File: config.mk
export PLATFORM = asap7
export DESIGN_NAME = rgb_to_yuv_packer
export DESIGN_NICKNAME = d
export VERILOG_FILES = /design/src/rtl/rgb_to_yuv_packer.sv
export SDC_FILE = /design/constraint.sdc
export NUM_CORES = 1
export LEC_CHECK = 0
export BUFFER_PORTS_ARGS = -buffer_cell BUFx4_ASAP7_75t_R
export CORE_MARGIN = 1.2
export CORE_UTILIZATION = 63
export CORNER = BC
export DETAILED_ROUTE_END_ITERATION = 8
export GPL_TIMING_DRIVEN = 0
export HOLD_SLACK_MARGIN = 5.0
export PLACE_DENSITY = 0.9
export SLEW_MARGIN = 25
export SYNTH_ARGS = -nofsm -noshare
export SYNTH_HDL_FRONTEND = slang
export SYNTH_SLANG_ARGS = --single-unit
File: constraint.sdc
# times in ps, capacitances in fF
create_clock -name clk -period 1620 [get_ports clk]
set_input_delay 243 -clock clk [delete_from_list [all_inputs] [get_ports clk]]
set_output_delay 243 -clock clk [all_outputs]
set_load 0.5 [all_outputs]
File: src/rtl/rgb_to_yuv_packer.sv
// rgb_to_yuv_packer: converts RGB888 pixel pairs into the 4:2:2 byte stream U, Y1, V, Y2.
module rgb_to_yuv_packer #(
  parameter int Y_CR = 74,
  parameter int Y_CG = 162,
  parameter int Y_CB = 20,
  parameter int V_C  = 158
) (
  input  logic        clk,
  input  logic        reset,
  input  logic        in_en,
  input  logic [23:0] rgb_in,
  output logic        busy,
  output logic        out_valid,
  output logic [7:0]  yuv_out
);
  typedef enum logic [2:0] {IDLE, HAVE0, OUT_U, OUT_Y1, OUT_V, OUT_Y2} state_t;
  localparam logic signed [17:0] VC18 = 18'(V_C);
  state_t state, nxt;
  logic cap0, cap1;
  logic [7:0] r, g, b, y, y0, y1, u, v, u_sat, v_sat;
  logic [15:0] ys;
  logic signed [9:0] d, e, ud;
  logic signed [17:0] e18, ud18, p;
  function automatic logic [7:0] sat(input logic signed [17:0] x);
    return x > 18'sd127 ? 8'h7f : x < -18'sd128 ? 8'h80 : x[7:0];
  endfunction
  assign {r, g, b} = rgb_in;
  assign ys = 16'(Y_CR * r + Y_CG * g + Y_CB * b);
  assign y = 8'((ys + 16'd128) >> 8);
  assign d = $signed({2'b0, b}) - $signed({2'b0, y});
  assign e = $signed({2'b0, r}) - $signed({2'b0, y});
  assign ud = (d + 10'sd1) >>> 1;
  assign ud18 = {{8{ud[9]}}, ud};
  assign e18 = {{8{e[9]}}, e};
  assign p = VC18 * e18;
  assign u_sat = sat(ud18);
  assign v_sat = sat((p + 18'sd128) >>> 8);
  always_comb begin
    nxt = state;
    cap0 = 1'b0;
    cap1 = 1'b0;
    case (state)
      IDLE:   begin nxt = in_en ? HAVE0 : IDLE; cap0 = in_en; end
      HAVE0:  begin nxt = in_en ? OUT_U : HAVE0; cap1 = in_en; end
      OUT_U:  nxt = OUT_Y1;
      OUT_Y1: nxt = OUT_V;
      OUT_V:  nxt = OUT_Y2;
      OUT_Y2: begin nxt = in_en ? HAVE0 : IDLE; cap0 = in_en; end
      default: nxt = IDLE;
    endcase
    busy = state == OUT_U || state == OUT_Y1 || state == OUT_V;
    out_valid = busy || state == OUT_Y2;
    yuv_out = state == OUT_U  ? u  :
              state == OUT_Y1 ? y0 :
              state == OUT_V  ? v  :
              state == OUT_Y2 ? y1 : 8'h00;
  end
  always_ff @(posedge clk or negedge reset)
    if (!reset) begin
      state <= IDLE;
      y0 <= '0;
      y1 <= '0;
      u <= '0;
      v <= '0;
    end else begin
      state <= nxt;
      if (cap0) begin
        y0 <= y;
        u <= u_sat;
        v <= v_sat;
      end
      if (cap1) y1 <= y;
    end
endmodule
==> impl_results.md, run 1 <==
* Status: finished, final reports clean
* Unrepaired setup endpoints after global routing: false
* Fraction of layout cells with a size suffix above 1 at 0.387
* Port bufs at 30
* Hold crit path type: register to register
* Area Growth Syn to Fin at 8.60%
* Worst r2r src: state[0]
* FF/Latch Area at 13.3 µm²
* Multi-input gate area at 68.2 µm²
* Synth Cell Area at 88.8 µm²
* Post-synth top cells: INVx1 (95), FAx1 (59), XNOR2x2 (58), AO21x1 (46), NAND2x1 (43)
* Simple-Gate Fraction of Synth Area at 0.208
* Post-synth top area cell: DFFASRHQNx1
* Max Transition Viols Final at 0
* Post-CTS setup buffer count at 0
* RePlAce Congestion at 0.564
* Drt total wl at 1.64 mm
* Vias in the first global route at 6080
* Post-synthesis xor/xnor area fraction at 0.165
* Final Hold Vio Count at 0
* Asr flop ratio synth at 1.00
* Worst Setup End Kind: register
* DR WL M4 at 131 µm
* Fin nets at 863
* FMAX at 659 MHz
* Antenna cells at 0
* Cell row count at 43
* Reg2Reg Setup Slack at 1411 ps
* Synth cell types at 44
* WS Path Type: primary input to register
* Clock sink total at 35
* Layout Skew at 2.38 ps
* CTS tree: built
* Sequential element share of the synthesized area at 0.149
* Crit path required time at 1646 ps
* M3 wire length at 954 µm
* Clock buffer depth at 2
* CTS H-tree lvls at 2
* Critical Path Most Common Cell: FAx1
* Die ar. at 204 µm²
* Uppermost layer routed: M5
* Average size of a mapped cell at 0.126 µm²
* Post-DRT Antenna Nets at 0
* Fill count at 668
* Clock Tree Root: BUFx4
* Slew of the pin with the lowest slew margin at 134 ps
* Post-synth top area share at 0.149
* Total vias in the final route at 6300
* Slowest CP cell: FAx1
* Final core area utilization at 0.702
* Cells after Synth at 706
* Die H at 14.3 µm
* Final WS setup at 103 ps
* Relative max-transition margin at 0.582
* Wl on M2 at 536 µm
* CORE AREA at 137 µm²
* Crit path time final at 1517 ps
* Largest family of logic cells by synthesized area: compound AO/OA/AOI/OAI gates
* #FFs+latches synth at 35
* IO Count at 37
* Final setup TNS at 0 ps
* Routed length per placed instance at 1.90 µm
* Post-DP HPWL at 1.43 mm
* Setup Viol. Count Final at 0
* Critical Path Sink: v[6]
* Drt first pass iters at 4
* Gr usage total at 0.0973
* Clk pin slew, worst setup/hold paths at 15 ps
* Crit path from: rgb_in[19]
* Total CTS buffers at 5
* Worst Path Arrival at 1543 ps
* Synthesis Warnings at 1
* Ys flop type: DFFASRHQNx1
* Avg Vias per Cell at 7.31
* # Max-Cap Violations at 0
* Iteration-0 DRC Markers at 203
* CTS resizes at 0
* Largest stage delay on the critical path at 100 ps
* Synth top area cells: DFFASRHQNx1 (15%), FAx1 (14%), XNOR2x2 (10%)
* Initial core utilization at 0.647
* Cts hold-fix bufs at 0
* Pin count of the biggest net entering global routing at 36
* Clock Latency Late Sink at 40 ps
* RR Endpoint: u[5]
* Die W at 14.3 µm
* Worst-case reg-to-reg path depth at 6
* First-pass GRT wire length at 2.75 mm
* Startpoint types: primary input
* GRT overflow at 0
* Count leader, synth: INVx1
* Adder-cell share of the synthesized area at 0.170
* Post-route DRC at 0
* CP max FO at 10
* Final worst-path cycle share at 0.936
* Dpl ws at 66.4 ps
* Area fraction in compound gates after synthesis at 0.226
==> flip-flops by register name, indices dropped and copies added (netlist names) <==
register,cells
y0,8
state,3
v,8
u,8
y1,8
==> logic make-up after synthesis <==
logic type,count (synthesis)
AO/OA/AOI/OAI,163
other,1
AND/OR/NAND/NOR,199
adder cells (fa/ha/maj),82
XOR/XNOR,91
buffers and inverters,135
flip-flops,35
==> layout by cell type (no fill, tap or decap), types with 4 or more instances in the layout <==
master / instances
MAJx2: 23
DFFASRHQNx1: 35
AO221x1: 13
AND4x1: 10
OR2x2: 17
OA211x2: 12
TIEHIx1: 35
AO21x1: 46
NAND2x1: 43
INVx1: 95
NOR3x1: 5
FAx1: 59
AO211x2: 6
OR3x1: 26
OAI21x1: 13
AND2x2: 35
AO22x1: 5
NOR2x1: 20
BUFx4: 35
OAI22x1: 11
XNOR2x2: 58
XOR2x2: 32
AND3x1: 22
OA21x2: 31
OR4x1: 10
OR5x1: 6
AOI211x1: 7
BUFx2: 31
AOI21x1: 4
==> critical path: cells and delay by family <==
family / cells / cell delay, ps
AO/OA/AOI/OAI: 7 / 127
XOR/XNOR: 2 / 65
adder cells (fa/ha/maj): 12 / 606
buffers and inverters: 12 / 249
AND/OR/NAND/NOR: 10 / 243
==> how the worst min path moves through the flow <==
stage / startpoint / to / depth (start not counted)
after floorplan: u[1] / u[1] / 1
after global placement: u[1] / u[1] / 1
after detailed placement: u[1] / u[1] / 1
after CTS: u[1] / u[1] / 1
after global routing: u[1] / u[1] / 1
final: u[1] / u[1] / 1
==> per-stage QoR <==
step                      area [µm²]  cells  hold WS (ps)
after floorplan                 90.3    740          38.5
after global placement          95.9    856          39.8
after detailed placement        95.9    856          40.1
after CTS                       96.4    862          40.4
after global routing            96.4    862          41.5
final                           96.4    862          40.5
==> final cells by class <==
type,count,share of cell area
repair buffers,30,0.0317
flip-flops and latches,35,0.138
clock buffers,6,0.00605
plain buffers,36,0.0299
inverters,99,0.0457
well taps,86,0.0260
multi-input cells,535,0.707
tie cells,35,0.0159
==> layer usage <==
layer  global-route usage  up-vias
M1                      -     2364
M2                  0.206     3568
M3                  0.234      349
M4                 0.0109       19
M5                 0.0121        0
M6                      0        0
M7                      0        -
Power of run 1 is left out: the tool's default activity adds up to more than one toggle a clock period on the data nets, which glitch-free logic cannot reach.
==> run 2, diff against run 1 <==
--- a/config.mk
+++ b/config.mk
@@ -7,12 +7,13 @@
 export LEC_CHECK = 0
 export BUFFER_PORTS_ARGS = -buffer_cell BUFx4_ASAP7_75t_R
 export CORE_MARGIN = 1.2
-export CORE_UTILIZATION = 63
+export CORE_UTILIZATION = 64
 export CORNER = BC
+export CTS_BUF_LIST = BUFx4_ASAP7_75t_R
 export DETAILED_ROUTE_END_ITERATION = 8
 export GPL_TIMING_DRIVEN = 0
 export HOLD_SLACK_MARGIN = 5.0
-export PLACE_DENSITY = 0.9
+export PLACE_DENSITY = 0.91
 export SLEW_MARGIN = 25
 export SYNTH_ARGS = -nofsm -noshare
 export SYNTH_HDL_FRONTEND = slang
==> impl_results.md, run 2 (same netlist as run 1, synthesis figures left out) <==
* Hold crit path type: register to register (unchanged)
* Drt first pass iters at 4 (unchanged)
* Clk pin slew, worst setup/hold paths at 15 ps (about the same)
* HP Start: u[1] (unchanged)
* Slew of the pin with the lowest slew margin at 134 ps (about the same)
* CTS H-tree lvls at 2 (unchanged)
* Buf/Inv on CP at 11 (was 12)
* Most frequent cells in the layout: INVx1 (95), FAx1 (59), XNOR2x2 (58) (unchanged)
* Die H at 14.2 µm (was 14.3 µm)
* Crit path required time at 1646 ps (about the same)
* Vias in the first global route at 6123 (was 6080)
* Post-DRT Antenna Nets at 0 (unchanged)
* Clock buffer depth at 2 (unchanged)
* Slowest CP cell: FAx1 (unchanged)
* Gr usage total at 0.107 (was 0.0973)
* Post-CTS setup buffer count at 0 (unchanged)
* Antenna cells at 0 (unchanged)
* Die ar. at 201 µm² (was 204 µm²)
* Fin nets at 863 (unchanged)
* CORE AREA at 136 µm² (was 137 µm²)
* Largest delay share family, worst path: adder cells (unchanged)
* Cell row count at 43 (unchanged)
* Multi-input gate area at 68.2 µm² (unchanged)
* Routed length per placed instance at 2.00 µm (was 1.90 µm)
* Final setup TNS at 0 ps (unchanged)
* Port bufs at 30 (unchanged)
* Pin count of the biggest net entering global routing at 36 (unchanged)
* CP max FO at 10 (unchanged)
* Dpl ws at 58.1 ps (was 66.4 ps)
* Avg Vias per Cell at 7.58 (was 7.31)
* Crit path time final at 1530 ps (was 1517 ps)
* Worst Setup End Kind: register (unchanged)
* Max Transition Viols Final at 0 (unchanged)
* First-pass GRT wire length at 2.85 mm (was 2.75 mm)
* Cts hold-fix bufs at 0 (unchanged)
* RePlAce Congestion at 0.582 (was 0.564)
* Drt total wl at 1.73 mm (was 1.64 mm)
* Post-route DRC at 0 (unchanged)
* Die W at 14.2 µm (was 14.3 µm)
* Total vias in the final route at 6552 (was 6300)
* Clock Tree Root: BUFx4 (unchanged)
* Post-DP HPWL at 1.46 mm (was 1.43 mm)
* Initial core utilization at 0.653 (was 0.647)
* Iteration-0 DRC Markers at 201 (was 203)
* Worst r2r src: state[0] (unchanged)
* Most common cell after layout, fill and taps aside: INVx1 (unchanged)
* FMAX at 653 MHz (was 659 MHz)
* Status: finished, final reports clean (unchanged)
* IO Count at 37 (unchanged)
* FF/Latch Area at 13.3 µm² (unchanged)
* Area Growth Syn to Fin at 8.82% (was 8.60%)
* GRT overflow at 0 (unchanged)
* Fraction of layout cells with a size suffix above 1 at 0.388 (was 0.387)
* CTS resizes at 0 (unchanged)
* Worst Path Arrival at 1557 ps (was 1543 ps)
* Largest stage delay on the critical path at 101 ps (was 100 ps)
* RR Endpoint: u[2] (was u[5])
* Startpoint types: primary input (unchanged)
* Hold worst-path end: u[1] (unchanged)
* Fill count at 616 (was 668)
* Total CTS buffers at 5 (unchanged)
* Relative max-transition margin at 0.580 (was 0.582)
* CTS tree: built (unchanged)
* Final worst-path cycle share at 0.945 (was 0.936)
* Hold-critical path depth at 1 (unchanged)
* Unrepaired setup endpoints after global routing: false (unchanged)
* Setup Viol. Count Final at 0 (unchanged)
* Final Hold Vio Count at 0 (unchanged)
* Worst-case reg-to-reg path depth at 6 (unchanged)
* WS Path Type: primary input to register (unchanged)
* Final WS setup at 89.6 ps (was 103 ps)
* Clock sink total at 35 (unchanged)
* # Max-Cap Violations at 0 (unchanged)
* Minimum hold slack at 42.4 ps (was 40.5 ps)
* Critical Path Most Common Cell: FAx1 (unchanged)
* Layout Skew at 2.15 ps (was 2.38 ps)
* Reg2Reg Setup Slack at 1409 ps (was 1411 ps)
* Clock Latency Late Sink at 40 ps (about the same)
-- run 2: cell count changes in the layout (fill, tap and decap cells not counted), sizes merged --
cell	delta
BUF	+1
INV	+1
-- run 2: layout make-up --
type | count | share of cell area
Buffer | 36 | 0.0299
Multi-Input combinational cell | 535 | 0.706
Timing Repair Buffer | 30 | 0.0317
Clock inverter | 1 | 0.000604
Clock buffer | 7 | 0.00739
Tie cell | 35 | 0.0158
Sequential cell | 35 | 0.137
Inverter | 99 | 0.0456
Tap cell | 86 | 0.0260
-- run 2: how the worst max path moves through the flow --
stage	from	to	cells after the start	slack, ps
finish	rgb_in[19]	v[6]	45	90
global route	rgb_in[19]	v[6]	45	44
CTS	rgb_in[19]	v[6]	45	98
detailed placement	rgb_in[19]	v[6]	45	58
global placement	rgb_in[19]	v[6]	45	82
floorplan	rgb_in[21]	v[6]	44	191
-- run 2: per-layer routing --
layer	up-vias	wire (µm)	GRT usage
M5	0	27	0.0138
M2	3679	556	0.238
M3	481	947	0.243
M4	26	197	0.0171
M7	-	0	0
M1	2366	-	-
M6	0	0	0
-- run 2: worst register-to-register path, stage by stage, from the launching register on --
cell and delay (ps):
DFFASRHQNx1 39, BUFx2 23, NAND2x1 27, AO21x1 24, BUFx2 31, BUFx2 32
OA21x2 22
-- run 2: per-stage QoR --
stage               std cells  instance area [µm²]   util
finish                    864                 96.6  0.710
global route              864                 96.6  0.710
floorplan                 740                 90.3      -
global placement          856                 95.9  0.705
CTS                       864                 96.6  0.710
detailed placement        856                 95.9  0.705
Power of run 2 is left out for the same reason.
==> run 3, diff against run 2 <==
--- a/config.mk
+++ b/config.mk
@@ -5,15 +5,15 @@
 export SDC_FILE = /design/constraint.sdc
 export NUM_CORES = 1
 export LEC_CHECK = 0
-export BUFFER_PORTS_ARGS = -buffer_cell BUFx4_ASAP7_75t_R
 export CORE_MARGIN = 1.2
-export CORE_UTILIZATION = 64
+export CORE_UTILIZATION = 65
 export CORNER = BC
 export CTS_BUF_LIST = BUFx4_ASAP7_75t_R
 export DETAILED_ROUTE_END_ITERATION = 8
+export DONT_BUFFER_PORTS = 1
 export GPL_TIMING_DRIVEN = 0
 export HOLD_SLACK_MARGIN = 5.0
-export PLACE_DENSITY = 0.91
+export PLACE_DENSITY = 0.9
 export SLEW_MARGIN = 25
 export SYNTH_ARGS = -nofsm -noshare
 export SYNTH_HDL_FRONTEND = slang
==> impl_results.md, run 3 (same netlist as run 1, synthesis figures left out) <==
* Relative max-transition margin at 0.568 (was 0.580)
* Slew of the pin with the lowest slew margin at 138 ps (was 134 ps)
* Iteration-0 DRC Markers at 145 (was 201)
* Post-route DRC at 0 (unchanged)
* Crit path required time at 1647 ps (was 1646 ps)
* CP max FO at 10 (unchanged)
* Worst Path Arrival at 1535 ps (was 1557 ps)
* Total vias in the final route at 6349 (was 6552)
* Clock Latency Late Sink at 41 ps (was 40 ps)
* CTS resizes at 0 (unchanged)
* Slowest CP cell: FAx1 (unchanged)
* Drt total wl at 1.70 mm (was 1.73 mm)
* Die ar. at 198 µm² (was 201 µm²)
* Unrepaired setup endpoints after global routing: false (unchanged)
* Die H at 14.1 µm (was 14.2 µm)
* Routed length per placed instance at 2.05 µm (was 2.00 µm)
* Fin nets at 833 (was 863)
* RePlAce Congestion at 0.583 (was 0.582)
* Pin count of the biggest net entering global routing at 36 (unchanged)
* Clock buffer depth at 2 (unchanged)
* Max Transition Viols Final at 0 (unchanged)
* Cell row count at 42 (was 43)
* Status: finished, final reports clean (unchanged)
* Area Growth Syn to Fin at 5.12% (was 8.82%)
* GRT overflow at 0 (unchanged)
* Antenna cells at 0 (unchanged)
* Avg Vias per Cell at 7.65 (was 7.58)
* Critical Path Most Common Cell: FAx1 (unchanged)
* Fill count at 663 (was 616)
* CORE AREA at 132 µm² (was 136 µm²)
* Final setup TNS at 0 ps (unchanged)
* FMAX at 663 MHz (was 653 MHz)
* CTS H-tree lvls at 2 (unchanged)
* Cts hold-fix bufs at 0 (unchanged)
* Startpoint types: primary input (unchanged)
* First-pass GRT wire length at 2.85 mm (about the same)
* Port bufs at 0 (was 30)
* Largest stage delay on the critical path at 101 ps (about the same)
* Most common cell after layout, fill and taps aside: INVx1 (unchanged)
* Die W at 14.1 µm (was 14.2 µm)
* Hold crit path type: register to register (unchanged)
* Fraction of layout cells with a size suffix above 1 at 0.362 (was 0.388)
* Layout Skew at 2.37 ps (was 2.15 ps)
* Vias in the first global route at 6079 (was 6123)
* Most frequent cells in the layout: INVx1 (95), FAx1 (59), XNOR2x2 (58) (unchanged)
* Initial core utilization at 0.675 (was 0.653)
* Crit path time final at 1508 ps (was 1530 ps)
* Post-DRT Antenna Nets at 0 (unchanged)
* CTS tree: built (unchanged)
* Final worst-path cycle share at 0.931 (was 0.945)
* Final Hold Vio Count at 0 (unchanged)
* Total CTS buffers at 5 (unchanged)
* IO Count at 37 (unchanged)
* Clock sink total at 35 (unchanged)
* Clk pin slew, worst setup/hold paths at 14 ps (was 15 ps)
* # Max-Cap Violations at 0 (unchanged)
* Setup Viol. Count Final at 0 (unchanged)
* Clock Tree Root: BUFx4 (unchanged)
* Worst Setup End Kind: register (unchanged)
* Gr usage total at 0.108 (was 0.107)
* WS Path Type: primary input to register (unchanged)
* Drt first pass iters at 4 (unchanged)
* Post-DP HPWL at 1.46 mm (about the same)
* Post-CTS setup buffer count at 0 (unchanged)
[run 3: cell types whose count changed in the layout (fill, tap and decap cells not counted), sizes merged]
cell and delta:
INV -1, BUF -31
[run 3: through the flow]
step / util / instance area (µm²) / instances / hold slack [ps] / worst slack, ps
final: 0.709 / 93.4 / 830 / 40.9 / 112
after global routing: 0.709 / 93.4 / 830 / 41.4 / 63.9
after CTS: 0.709 / 93.4 / 830 / 40.6 / 113
after detailed placement: 0.704 / 92.7 / 824 / 40.3 / 72.6
after global placement: 0.704 / 92.7 / 824 / 40.3 / 102
after floorplan: - / 90.3 / 740 / 38.5 / 191
[run 3: layout make-up]
type | instances | area (µm²) | share of cell area
Multi-Input combinational cell | 535 | 68.2 | 0.731
Sequential cell | 35 | 13.3 | 0.142
Inverter | 99 | 4.40 | 0.0472
Buffer | 36 | 2.89 | 0.0309
Tap cell | 84 | 2.45 | 0.0262
Tie cell | 35 | 1.53 | 0.0164
Clock buffer | 6 | 0.612 | 0.00656
[run 3: final timing paths]
kind	start	end	slack [ps]	cells past startpoint
min reg2reg	u[1]	u[1]	41	1
max	rgb_in[19]	v[6]	112	42
max reg2reg	state[0]	u[5]	1412	6
min	u[1]	u[1]	41	1
max in group asynchronous	reset	u[5]	1420	0
min in group asynchronous	reset	state[0]	182	0
[run 3: critical path: cells and delay by family]
kind,cells,cell delay [ps]
adders and majority gates,12,615
and+or+nand+nor,10,244
buffers and inverters,11,229
AOI/OAI and AO/OA,7,128
xor gates and xnor gates,2,65
[run 3: per-layer routing]
metal	share of wire	wire, µm	global-route usage	up-vias
M4	0.11	184	0.0171	36
M2	0.32	547	0.239	3587
M7	0	0	0	-
M6	0	0	0	0
M1	-	-	-	2305
M3	0.55	936	0.246	421
M5	0.019	32	0.0168	0
Power of run 3 is left out for the same reason.
